### src/rtl/dff_bist_pkg.sv
// Shared types and the phase table for the Dff_ flip-flop BIST.
package dff_bist_pkg;

    typedef enum logic [1:0] {
        IDLE,
        RUN,
        DONE
    } state_t;

    localparam int NUM_PHASES = 8;
    localparam int PHASE_W    = 3;

    // Each entry is {sync, r, s, d, exp}; exp is the settled q for the phase (r > s > d).
    localparam logic [4:0] PHASE_TABLE [NUM_PHASES] = '{
        5'b0_0_0_0_0,
        5'b0_0_1_0_1,
        5'b0_1_1_0_0,
        5'b0_0_0_1_1,
        5'b1_1_0_1_0,
        5'b1_0_0_0_0,
        5'b1_0_1_0_1,
        5'b0_1_0_1_0
    };

    // Drive fields {sync, r, s, d} of a table entry.
    function automatic logic [3:0] phase_drive(input logic [4:0] entry);
        return entry[4:1];
    endfunction

endpackage

### src/rtl/dff_bist_checker.sv
// Compares the sampled DUT q against the golden value for the current phase edge.
module dff_bist_checker
    import dff_bist_pkg::*;
#(
    parameter int CNT_W = 4
) (
    input  logic               i_active,
    input  logic [PHASE_W-1:0] i_phase,
    input  logic [CNT_W-1:0]   i_cnt,
    input  logic               i_prev_exp,
    input  logic               i_dut_q,
    output logic               o_mismatch
);

    logic [4:0] w_entry;
    logic       w_sync;
    logic       w_force;
    logic       w_exp;

    assign w_entry = PHASE_TABLE[i_phase];
    assign w_sync  = w_entry[4];
    assign w_force = w_entry[3] | w_entry[2];
    assign w_exp   = w_entry[0];

    // cnt==0 is edge 1 of the phase: only forced changes are checked there, async must
    // already show the new value and sync must still show the old one.
    always_comb begin
        o_mismatch = 1'b0;
        if (i_active) begin
            if (i_cnt == '0) begin
                if (w_force && (w_exp != i_prev_exp)) begin
                    o_mismatch = (i_dut_q != (w_sync ? i_prev_exp : w_exp));
                end
            end else begin
                o_mismatch = (i_dut_q != w_exp);
            end
        end
    end

endmodule

### src/rtl/dff_bist.sv
// Sequencer for the Dff_ BIST: steps through eight phases and accumulates mismatches.
module dff_bist
    import dff_bist_pkg::*;
#(
    parameter int HOLD_CYCLES = 10,
    parameter int ERR_W       = 8
) (
    input  logic             i_clk,
    input  logic             i_r,
    input  logic             i_start,
    input  logic             i_dut_q,
    output logic             o_dut_sync,
    output logic             o_dut_r,
    output logic             o_dut_s,
    output logic             o_dut_d,
    output logic             o_busy,
    output logic             o_done,
    output logic             o_pass,
    output logic [ERR_W-1:0] o_err_count,
    output logic [2:0]       o_fail_phase
);

    localparam int CNT_W = (HOLD_CYCLES > 1) ? $clog2(HOLD_CYCLES) : 1;
    localparam logic [CNT_W-1:0] CNT_LAST = CNT_W'(HOLD_CYCLES - 1);

    state_t             r_state;
    logic [PHASE_W-1:0] r_phase;
    logic [CNT_W-1:0]   r_cnt;
    logic [3:0]         r_drive;
    logic               r_done;
    logic               r_pass;
    logic [ERR_W-1:0]   r_err_count;
    logic [2:0]         r_fail_phase;

    logic               w_prev_exp;
    logic               w_mismatch;
    logic [4:0]         w_prev_entry;

    assign w_prev_entry = PHASE_TABLE[r_phase - PHASE_W'(1)];
    assign w_prev_exp   = (r_phase == '0) ? 1'b0 : w_prev_entry[0];

    dff_bist_checker #(
        .CNT_W (CNT_W)
    ) u_checker (
        .i_active   (r_state == RUN),
        .i_phase    (r_phase),
        .i_cnt      (r_cnt),
        .i_prev_exp (w_prev_exp),
        .i_dut_q    (i_dut_q),
        .o_mismatch (w_mismatch)
    );

    // Control FSM with registered DUT drives and result outputs.
    always_ff @(posedge i_clk or posedge i_r) begin
        if (i_r) begin
            r_state      <= IDLE;
            r_phase      <= '0;
            r_cnt        <= '0;
            r_drive      <= phase_drive(PHASE_TABLE[0]);
            r_done       <= 1'b0;
            r_pass       <= 1'b0;
            r_err_count  <= '0;
            r_fail_phase <= '0;
        end else begin
            r_done <= 1'b0;
            case (r_state)
                IDLE: begin
                    if (i_start) begin
                        r_state      <= RUN;
                        r_phase      <= '0;
                        r_cnt        <= '0;
                        r_drive      <= phase_drive(PHASE_TABLE[0]);
                        r_pass       <= 1'b0;
                        r_err_count  <= '0;
                        r_fail_phase <= '0;
                    end
                end
                RUN: begin
                    if (w_mismatch) begin
                        if (r_err_count != '1) begin
                            r_err_count <= r_err_count + ERR_W'(1);
                        end
                        if (r_err_count == '0) begin
                            r_fail_phase <= r_phase;
                        end
                    end
                    if (r_cnt == CNT_LAST) begin
                        r_cnt <= '0;
                        if (r_phase == PHASE_W'(NUM_PHASES - 1)) begin
                            r_state <= DONE;
                        end else begin
                            r_phase <= r_phase + PHASE_W'(1);
                            r_drive <= phase_drive(PHASE_TABLE[r_phase + PHASE_W'(1)]);
                        end
                    end else begin
                        r_cnt <= r_cnt + CNT_W'(1);
                    end
                end
                DONE: begin
                    r_pass  <= (r_err_count == '0);
                    r_done  <= 1'b1;
                    r_state <= IDLE;
                end
                default: r_state <= IDLE;
            endcase
        end
    end

    assign {o_dut_sync, o_dut_r, o_dut_s, o_dut_d} = r_drive;
    assign o_busy       = (r_state == RUN);
    assign o_done       = r_done;
    assign o_pass       = r_pass;
    assign o_err_count  = r_err_count;
    assign o_fail_phase = r_fail_phase;

endmodule

### config.mk
export PLATFORM = asap7
export DESIGN_NAME = dff_bist
export DESIGN_NICKNAME = d
export VERILOG_FILES = /design/src/rtl/dff_bist_pkg.sv /design/src/rtl/dff_bist_checker.sv /design/src/rtl/dff_bist.sv
export SDC_FILE = /design/constraint.sdc
export NUM_CORES = 1
export LEC_CHECK = 0
export BUFFER_PORTS_ARGS = -buffer_cell BUFx4_ASAP7_75t_R
export CAP_MARGIN = 10
export CORE_MARGIN = 1
export CORE_UTILIZATION = 40
export CORNER = BC
export CTS_CLUSTER_DIAMETER = 40
export CTS_CLUSTER_SIZE = 14
export DETAILED_ROUTE_END_ITERATION = 12
export SYNTH_ARGS = -nofsm -noshare
export SYNTH_HDL_FRONTEND = slang
export SYNTH_SLANG_ARGS = --single-unit
### constraint.sdc
# times in ps, capacitances in fF
create_clock -name i_clk -period 237 [get_ports i_clk]
set_clock_uncertainty 20 [all_clocks]
set_input_delay 11.85 -clock i_clk [delete_from_list [all_inputs] [get_ports i_clk]]
set_output_delay 11.85 -clock i_clk [all_outputs]
set_load 0.5 [all_outputs]
==> impl_metrics.prom, run 1 <==
# TYPE chip_impl_metric gauge
chip_impl_metric{name="layout.nets",unit=""} 242
chip_impl_metric{name="number_of_design_rule_violations_left_after_detail_routing",unit=""} 0
chip_impl_metric{name="placement_rows",unit=""} 27
chip_impl_metric{name="detailedPlacementHpwl",unit="um"} 357.9
chip_impl_info{name="cts_tree",value="done"} 1
chip_impl_info{name="run_status",value="finished clean"} 1
chip_impl_metric{name="vdd_drop_max",unit="mV"} 5.409
chip_impl_metric{name="power_frac_comb",unit="%"} 62.0
chip_impl_info{name="worstPathCellList",value="AND4x2 -> OR5x1 -> AND5x1 -> OA211x2 -> AND4x1 -> AO21x1"} 1
chip_impl_metric{name="fp.dieArea",unit="um2"} 92.03
chip_impl_metric{name="cell_area_after_synthesis",unit="um2"} 23.07
chip_impl_metric{name="finalWorstPathRequiredPeriod",unit="ps"} 232.4
chip_impl_metric{name="switchingPower",unit="W"} 0.0004009
chip_impl_metric{name="worst_path_largest_cell_delay",unit="ps"} 48
chip_impl_info{name="most-common-layout-cells",value="INVx1_ASAP7_75t_R, DFFASRHQNx1_ASAP7_75t_R, TIEHIx1_ASAP7_75t_R, BUFx4_ASAP7_75t_R, BUFx3_ASAP7_75t_R"} 1
chip_impl_metric{name="cts-buffers-inserted",unit=""} 3
chip_impl_metric{name="area_of_the_placeable_core",unit="um2"} 55.11
chip_impl_metric{name="finish.utilization",unit="%"} 53.47
chip_impl_metric{name="detail_route.wl_per_cell",unit="um"} 1.605
chip_impl_metric{name="timing.max_slew.rel_slack",unit="%"} 49.42
chip_impl_metric{name="ff2ff_setup_slack",unit="ps"} 5
chip_impl_metric{name="top_level_ports",unit=""} 22
chip_impl_info{name="worst_hold_path_type",value="in -> reg"} 1
chip_impl_metric{name="totalPowerFinal",unit="W"} 0.001001
chip_impl_info{name="critPathCaptureType",value="flop"} 1
chip_impl_metric{name="routed_wl",unit="um"} 467
chip_impl_metric{name="detail_route.vias_per_cell",unit=""} 6.072
chip_impl_metric{name="clock_pin_slew_on_the_worst_setup_and_hold_paths",unit="ps"} 33
chip_impl_metric{name="layout_worst_path_cycle_share",unit="%"} 98.05
chip_impl_metric{name="pwr-share-clk",unit="%"} 8.7
chip_impl_metric{name="ys.warnings.count",unit=""} 1
chip_impl_metric{name="drt_iter0_markers",unit=""} 23
chip_impl_info{name="mostFrequentLayoutCell",value="INVx1_ASAP7_75t_R"} 1
chip_impl_metric{name="crit_fanout",unit=""} 6
chip_impl_metric{name="grt_max_degree",unit=""} 27
chip_impl_info{name="worst_path_dominant_cell_family",value="simple AND/OR/NAND/NOR gates"} 1
chip_impl_metric{name="effective_utilization_at_floorplan",unit="%"} 41.85
chip_impl_metric{name="power.leakage",unit="nW"} 15.60
chip_impl_metric{name="globalplace.congestion",unit=""} 0.5602
chip_impl_metric{name="ratio_of_cells_with_drive_above_1_in_the_final_layout",unit="%"} 37.55
chip_impl_info{name="min-delay-start",value="i_start"} 1
chip_impl_metric{name="internal_power",unit="W"} 0.0006002
chip_impl_metric{name="detailroute.wirelength.m3",unit="um"} 229
chip_impl_metric{name="syn2layout_area_growth",unit="%"} 27.75
chip_impl_metric{name="maxCapViolations",unit=""} 0
chip_impl_metric{name="die_w",unit="um"} 9.593
chip_impl_metric{name="h-tree-depth",unit=""} 1
chip_impl_metric{name="die_y",unit="um"} 9.593
chip_impl_info{name="worstReg2RegStart",value="r_cnt[1]$_DFFE_PP0P_"} 1
chip_impl_metric{name="antennaDiodeCount",unit=""} 0
chip_impl_metric{name="synth-seq-area-share",unit="%"} 42.73
chip_impl_metric{name="grt_first_pass_wirelength",unit="um"} 747
chip_impl_metric{name="route.antenna.remaining_nets",unit=""} 0
chip_impl_info{name="cts-root-buf",value="BUFx2_ASAP7_75t_R"} 1
chip_impl_metric{name="numPortBuffers",unit=""} 21
chip_impl_metric{name="worst_ep_arrival_time",unit="ps"} 238
chip_impl_metric{name="final-setup-viol-count",unit=""} 0
chip_impl_metric{name="clkSinkCount",unit=""} 26
chip_impl_metric{name="synth.avg_cell_area",unit="um2"} 0.1357
chip_impl_metric{name="gr-usage-all-layers",unit="%"} 6.405
chip_impl_metric{name="report.final.hold_viol_count",unit=""} 0
chip_impl_metric{name="routed_m4_length",unit="um"} 34
chip_impl_metric{name="final_max_slew_viol_count",unit=""} 0
chip_impl_metric{name="m2Wirelength",unit="um"} 186
chip_impl_metric{name="critical_path_depth",unit=""} 6
chip_impl_metric{name="reg2regPathDepth",unit=""} 6
chip_impl_info{name="setup.worst_path.end",value="o_err_count[6]$_DFFE_PP0P_"} 1
chip_impl_metric{name="worstPathBufferInverterCount",unit=""} 0
chip_impl_metric{name="ys_ff_latch",unit=""} 26
chip_impl_metric{name="finalHoldWorstSlack",unit="ps"} 1.478
chip_impl_metric{name="worst-slew-pin-transition",unit="ps"} 161.8
chip_impl_metric{name="detailedRoute.firstPassIterationCount",unit=""} 2
chip_impl_info{name="timing.critical_path.slowest_stage_cell",value="DFFASRHQNx1_ASAP7_75t_R"} 1
chip_impl_metric{name="synthesis.instances",unit=""} 170
chip_impl_metric{name="sw_frac_of_total",unit="%"} 40.05
chip_impl_info{name="cp_startpoint",value="r_cnt[1]$_DFFE_PP0P_"} 1
chip_impl_metric{name="crit_required",unit="ps"} 242
chip_impl_info{name="rsz_0062_raised_after_global_routing",value="yes"} 1
chip_impl_metric{name="cts-root-to-sink-buffers",unit=""} 2
chip_impl_metric{name="clock_latency",unit="ps"} 38
chip_impl_metric{name="netlist-cell-type-count",unit=""} 35
chip_impl_metric{name="sequentialPowerShare",unit="%"} 29.3
chip_impl_info{name="critical_path.startpoint_type",value="flop"} 1
chip_impl_metric{name="grt_pass1_vias",unit=""} 1631
chip_impl_metric{name="dr_total_vias",unit=""} 1767
chip_impl_metric{name="power_per_cell_area",unit="nW/um2"} 33970
chip_impl_info{name="setup.worst_path.class",value="reg -> reg"} 1
chip_impl_metric{name="grt.overflow.total",unit=""} 0
chip_impl_info{name="rr_endpoint",value="o_err_count[6]$_DFFE_PP0P_"} 1
chip_impl_metric{name="fmax",unit="MHz"} 4303
-- sequential cells by signal, indices dropped and copies added (netlist names) --
signal	flops
o_pass	1
r_cnt	4
r_state	2
o_err_count	8
r_drive	4
o_done	1
o_fail_phase	3
r_phase	3
-- cell families (layout without fill, tap and decap cells) --
family | Yosys count | after routing | share of synthesized area, %
simple gates | 55 | 55 | 23.20
buf+inv | 40 | 81 | 10.68
other cells | 1 | 26 | 0.1896
xor+xnor | 1 | 1 | 0.6953
compound gates | 47 | 48 | 22.50
flops | 26 | 26 | 42.73
-- metrics by stage --
stage	worst slack, ps	std cells	TNS (ps)	area (um2)
after floorplan	-3.578	195	-14.32	24.16
after global placement	5.489	280	0	28.49
after detailed placement	3.005	280	0	28.49
after CTS	0.1328	289	0	29.29
after global routing	-0.02690	291	-0.02690	29.47
final	4.627	291	0	29.47
-- cell type report --
cell class / count / area (um2)
Clock buffer: 4 / 0.3937
Fill cell: 298 / 25.65
Inverter: 32 / 1.502
Multi-Input combinational cell: 104 / 10.82
Sequential cell: 26 / 9.856
Tap cell: 54 / 1.575
Tie cell: 26 / 1.137
Timing Repair Buffer: 45 / 4.184
-- worst reg2reg max path, delay by kind of cell, from the launching register on --
kind,cells,stage delay (ps)
AO/OA/AOI/OAI,2,44
flip-flops,1,48
AND/OR/NAND/NOR,4,108
-- worst min path at each step --
stage                        endpoint  slack (ps)  depth (start not counted)
4_1_cts        r_phase[2]$_DFFE_PP0P_         0.5                          4
2_1_floorplan      o_pass$_DFFE_PP0P_        -0.3                          2
6_report       r_phase[2]$_DFFE_PP0P_           1                          4
5_1_grt        r_phase[2]$_DFFE_PP0P_         0.3                          4
3_3_place_gp       o_pass$_DFFE_PP0P_          18                          3
3_5_place_dp       o_pass$_DFFE_PP0P_          18                          3
-- cells in the mapped netlist, drive strengths merged --
| cell type | instances | area share [%] |
|---|---|---|
| XNOR2 | 1 | 0.70 |
| TIEHI | 1 | 0.19 |
| NAND3 | 2 | 1.4 |
| AO21 | 13 | 4.9 |
| AO32 | 4 | 2.1 |
| OA21 | 10 | 4.4 |
| OR4 | 4 | 1.8 |
| NOR2 | 7 | 2.7 |
| OR5 | 2 | 1.0 |
| OA211 | 2 | 1.0 |
| INV | 32 | 6.5 |
| AND5 | 1 | 0.51 |
| OAI22 | 5 | 3.2 |
| AND2 | 6 | 2.3 |
| OA22 | 2 | 1.3 |
| AOI21 | 2 | 1.0 |
| BUF | 8 | 4.2 |
| OAI21 | 9 | 4.6 |
| OR2 | 6 | 2.4 |
| NAND2 | 8 | 3.3 |
| DFFASRHQN | 26 | 43 |
| AND3 | 5 | 1.9 |
| AND4 | 7 | 3.2 |
| OR3 | 7 | 2.7 |
-- repair_timing --
action / CTS / global route
resized for setup: 0 / 0
setup buffers: 0 / 2
hold buffers: 4 / 0
setup endpoints to repair: 1 / 1
endpoints found under the hold margin: 33 / 0
pin swaps: 0 / 2
cloned: 1 / 0
-- layer usage --
layer / global-route usage [%] / share of wire, % / up-vias
M3: 12.85 / 49 / 94
M6: 0 / 0 / 0
M7: 0 / 0 / -
M2: 14.62 / 40 / 964
M4: 1.734 / 7.3 / 21
M1: - / - / 688
M5: 2.049 / 3.6 / 0
-- power by group through the flow --
| stage | Sequential (W) | Combinational (W) | Clock (W) |
|---|---|---|---|
| after floorplan | 0.000299 | 0.000463 | 0 |
| after global placement | 0.000297 | 0.000592 | 0 |
| after detailed placement | 0.000298 | 0.000600 | 0 |
| after CTS | 0.000293 | 0.000613 | 0.0000890 |
| after global routing | 0.000297 | 0.000645 | 0.0000929 |
| final | 0.000293 | 0.000620 | 0.0000873 |
(Power assumes the default switching activity.)
==> inputs of run 2 (changes only) <==
PLACE_DENSITY_LB_ADDON = 0.12   (was unset)
==> impl_metrics.prom, run 2 (synthesis results as in run 1) <==
# TYPE chip_impl_metric gauge
chip_impl_info{name="run_status",value="finished clean"} 1
chip_impl_metric{name="power_per_cell_area",unit="nW/um2"} 33770
chip_impl_metric{name="fmax",unit="MHz"} 4292
chip_impl_metric{name="finalWorstPathRequiredPeriod",unit="ps"} 233.0
chip_impl_metric{name="fillerInstances",unit=""} 309
chip_impl_metric{name="maxCapViolations",unit=""} 0
chip_impl_metric{name="placement_rows",unit=""} 27
chip_impl_info{name="worst_hold_path_type",value="in -> reg"} 1
chip_impl_metric{name="layout.nets",unit=""} 241
chip_impl_metric{name="crit_required",unit="ps"} 242
chip_impl_info{name="worstReg2RegStart",value="r_cnt[3]$_DFFE_PP0P_"} 1
chip_impl_metric{name="globalplace.congestion",unit=""} 0.5324
chip_impl_info{name="min-delay-start",value="i_start"} 1
chip_impl_metric{name="clkSinkCount",unit=""} 26
chip_impl_metric{name="cts-root-to-sink-buffers",unit=""} 2
chip_impl_info{name="rr_endpoint",value="o_err_count[6]$_DFFE_PP0P_"} 1
chip_impl_metric{name="dr_total_vias",unit=""} 1726
chip_impl_metric{name="routed_wl",unit="um"} 453
chip_impl_metric{name="hold-path-cell-count",unit=""} 4
chip_impl_metric{name="power_frac_comb",unit="%"} 62.1
chip_impl_metric{name="place_worst_setup_slack",unit="ps"} 10.40
chip_impl_metric{name="final_max_slew_viol_count",unit=""} 0
chip_impl_metric{name="route.antenna.remaining_nets",unit=""} 0
chip_impl_metric{name="switchingPower",unit="W"} 0.0003965
chip_impl_info{name="critPathCaptureType",value="flop"} 1
chip_impl_metric{name="gr-usage-all-layers",unit="%"} 6.546
chip_impl_metric{name="drt_iter0_markers",unit=""} 33
chip_impl_metric{name="worst_path_largest_cell_delay",unit="ps"} 48
chip_impl_metric{name="final-setup-viol-count",unit=""} 0
chip_impl_metric{name="crit_fanout",unit=""} 11
chip_impl_metric{name="fin_ws",unit="ps"} 4.018
chip_impl_metric{name="sw_frac_of_total",unit="%"} 40.00
chip_impl_metric{name="number_of_design_rule_violations_left_after_detail_routing",unit=""} 0
chip_impl_metric{name="ff2ff_setup_slack",unit="ps"} 4
chip_impl_metric{name="detailedPlacementHpwl",unit="um"} 361.5
chip_impl_metric{name="cts_setup_buffers",unit=""} 0
chip_impl_metric{name="die_y",unit="um"} 9.593
chip_impl_info{name="critical_path.startpoint_type",value="flop"} 1
chip_impl_metric{name="grt.overflow.total",unit=""} 0
chip_impl_metric{name="cts-buffers-inserted",unit=""} 3
chip_impl_info{name="cts_tree",value="done"} 1
chip_impl_metric{name="sequentialPowerShare",unit="%"} 29.1
chip_impl_metric{name="detailedRoute.firstPassIterationCount",unit=""} 3
chip_impl_info{name="most-common-layout-cells",value="INVx1_ASAP7_75t_R, DFFASRHQNx1_ASAP7_75t_R, TIEHIx1_ASAP7_75t_R, BUFx4_ASAP7_75t_R, BUFx3_ASAP7_75t_R"} 1
chip_impl_info{name="worstPathCellList",value="AND4x2 -> OR5x1 -> AND5x1 -> OA211x2 -> AND4x1 -> AO21x1"} 1
chip_impl_metric{name="area_of_the_placeable_core",unit="um2"} 55.11
chip_impl_info{name="setup.worst_path.class",value="reg -> reg"} 1
chip_impl_info{name="rsz_0062_raised_after_global_routing",value="no"} 1
chip_impl_metric{name="power.leakage",unit="nW"} 15.53
chip_impl_metric{name="worst-slew-pin-transition",unit="ps"} 161.0
chip_impl_metric{name="numPortBuffers",unit=""} 21
chip_impl_metric{name="totalPowerFinal",unit="W"} 0.0009912
chip_impl_metric{name="grt_max_degree",unit=""} 27
chip_impl_metric{name="worst_ep_arrival_time",unit="ps"} 238
chip_impl_metric{name="largest_reg_flops",unit=""} 8
chip_impl_info{name="worst_path_dominant_cell_family",value="simple AND/OR/NAND/NOR gates"} 1
chip_impl_metric{name="setup-tns-final",unit="ps"} 0
chip_impl_metric{name="h-tree-depth",unit=""} 1
chip_impl_metric{name="internal_power",unit="W"} 0.0005947
chip_impl_metric{name="effective_utilization_at_floorplan",unit="%"} 41.85
chip_impl_metric{name="vdd_drop_max",unit="mV"} 5.544
chip_impl_metric{name="top_level_ports",unit=""} 22
chip_impl_metric{name="syn2layout_area_growth",unit="%"} 27.24
chip_impl_metric{name="timing.max_slew.rel_slack",unit="%"} 49.67
chip_impl_metric{name="finalHoldWorstSlack",unit="ps"} 1.944
chip_impl_metric{name="detail_route.vias_per_cell",unit=""} 5.952
chip_impl_metric{name="die_w",unit="um"} 9.593
chip_impl_metric{name="fp.dieArea",unit="um2"} 92.03
chip_impl_metric{name="ratio_of_cells_with_drive_above_1_in_the_final_layout",unit="%"} 37.29
chip_impl_info{name="mostFrequentLayoutCell",value="INVx1_ASAP7_75t_R"} 1
chip_impl_metric{name="detail_route.wl_per_cell",unit="um"} 1.562
chip_impl_metric{name="pwr-share-clk",unit="%"} 8.8
chip_impl_metric{name="grt_first_pass_wirelength",unit="um"} 762
chip_impl_metric{name="layout_worst_path_cycle_share",unit="%"} 98.30
chip_impl_metric{name="clock_pin_slew_on_the_worst_setup_and_hold_paths",unit="ps"} 32
chip_impl_metric{name="grt_pass1_vias",unit=""} 1661
chip_impl_info{name="timing.critical_path.slowest_stage_cell",value="DFFASRHQNx1_ASAP7_75t_R"} 1
chip_impl_metric{name="reg2regPathDepth",unit=""} 6
chip_impl_metric{name="clock_latency",unit="ps"} 38
chip_impl_info{name="end_of_the_worst_hold_path",value="r_phase[2]$_DFFE_PP0P_"} 1
chip_impl_metric{name="worstPathBufferInverterCount",unit=""} 0
chip_impl_info{name="cts-root-buf",value="BUFx2_ASAP7_75t_R"} 1
chip_impl_metric{name="antennaDiodeCount",unit=""} 0
chip_impl_metric{name="report.final.hold_viol_count",unit=""} 0
[run 2: cell types whose count changed in the layout (fill, tap and decap cells not counted), sizes merged]
cell	change
OA211	-1
[run 2: power by group through the flow]
| stage | registers [W] | clock network (W) | logic [W] |
|---|---|---|---|
| 3_3_place_gp | 0.000291 | 0 | 0.000607 |
| 5_1_grt | 0.000292 | 0.0000927 | 0.000645 |
| 6_report | 0.000288 | 0.0000876 | 0.000616 |
| 2_1_floorplan | 0.000299 | 0 | 0.000463 |
| 4_1_cts | 0.000287 | 0.0000890 | 0.000617 |
| 3_5_place_dp | 0.000292 | 0 | 0.000615 |
[run 2: worst max path at each step]
| stage | start | slack, ps | depth (start not counted) | end |
|---|---|---|---|---|
| after floorplan | o_err_count[1]$_DFFE_PP0P_ | -4 | 8 | o_err_count[2]$_DFFE_PP0P_ |
| after global placement | r_cnt[1]$_DFFE_PP0P_ | 12 | 6 | o_err_count[6]$_DFFE_PP0P_ |
| after detailed placement | r_cnt[3]$_DFFE_PP0P_ | 10 | 6 | o_err_count[6]$_DFFE_PP0P_ |
| after CTS | r_cnt[3]$_DFFE_PP0P_ | 5 | 6 | o_err_count[6]$_DFFE_PP0P_ |
| after global routing | r_cnt[0]$_DFFE_PP0P_ | 0.7 | 6 | o_err_count[6]$_DFFE_PP0P_ |
| final | r_cnt[3]$_DFFE_PP0P_ | 4 | 6 | o_err_count[6]$_DFFE_PP0P_ |
[run 2: per-layer routing]
metal	up-vias	part of all wire [%]	GRT usage [%]	routed length, um
M1	683	-	-	-
M2	947	42	16.55	191
M5	0	2.2	1.810	10
M4	13	7.5	1.460	34
M7	-	0	0	0
M3	83	48	12.21	216
M6	0	0	0	0
[run 2: area by class of cell]
type | count | area, um2 | area share (%)
multi-input combinational | 103 | 10.70 | 36.46
sequential | 26 | 9.856 | 33.58
timing repair buffer | 45 | 4.184 | 14.26
tap | 54 | 1.575 | 5.365
inverter | 32 | 1.502 | 5.117
tie | 26 | 1.137 | 3.875
clock buffer | 4 | 0.3937 | 1.341
[run 2: what timing repair did]
| item | in CTS | in global routing |
|---|---|---|
| endpoints found under the hold margin | 33 | 0 |
| hold buffers | 4 | 0 |
| resized for setup | 0 | 0 |
[run 2: per-stage QoR]
stage	utilization, %	instance area [um2]	instances
after global placement	52.01	28.66	282
final	53.25	29.35	290
after CTS	53.25	29.35	290
after global routing	53.25	29.35	290
after floorplan	-	24.16	195
after detailed placement	52.01	28.66	282
[run 2: worst register-to-register path: stages (launching register included)]
cell	delay, ps
DFFASRHQNx1_ASAP7_75t_R	48
AND4x2_ASAP7_75t_R	30
OR5x1_ASAP7_75t_R	20
AND5x1_ASAP7_75t_R	30
OA211x2_ASAP7_75t_R	36
AND4x1_ASAP7_75t_R	25
AO21x1_ASAP7_75t_R	12
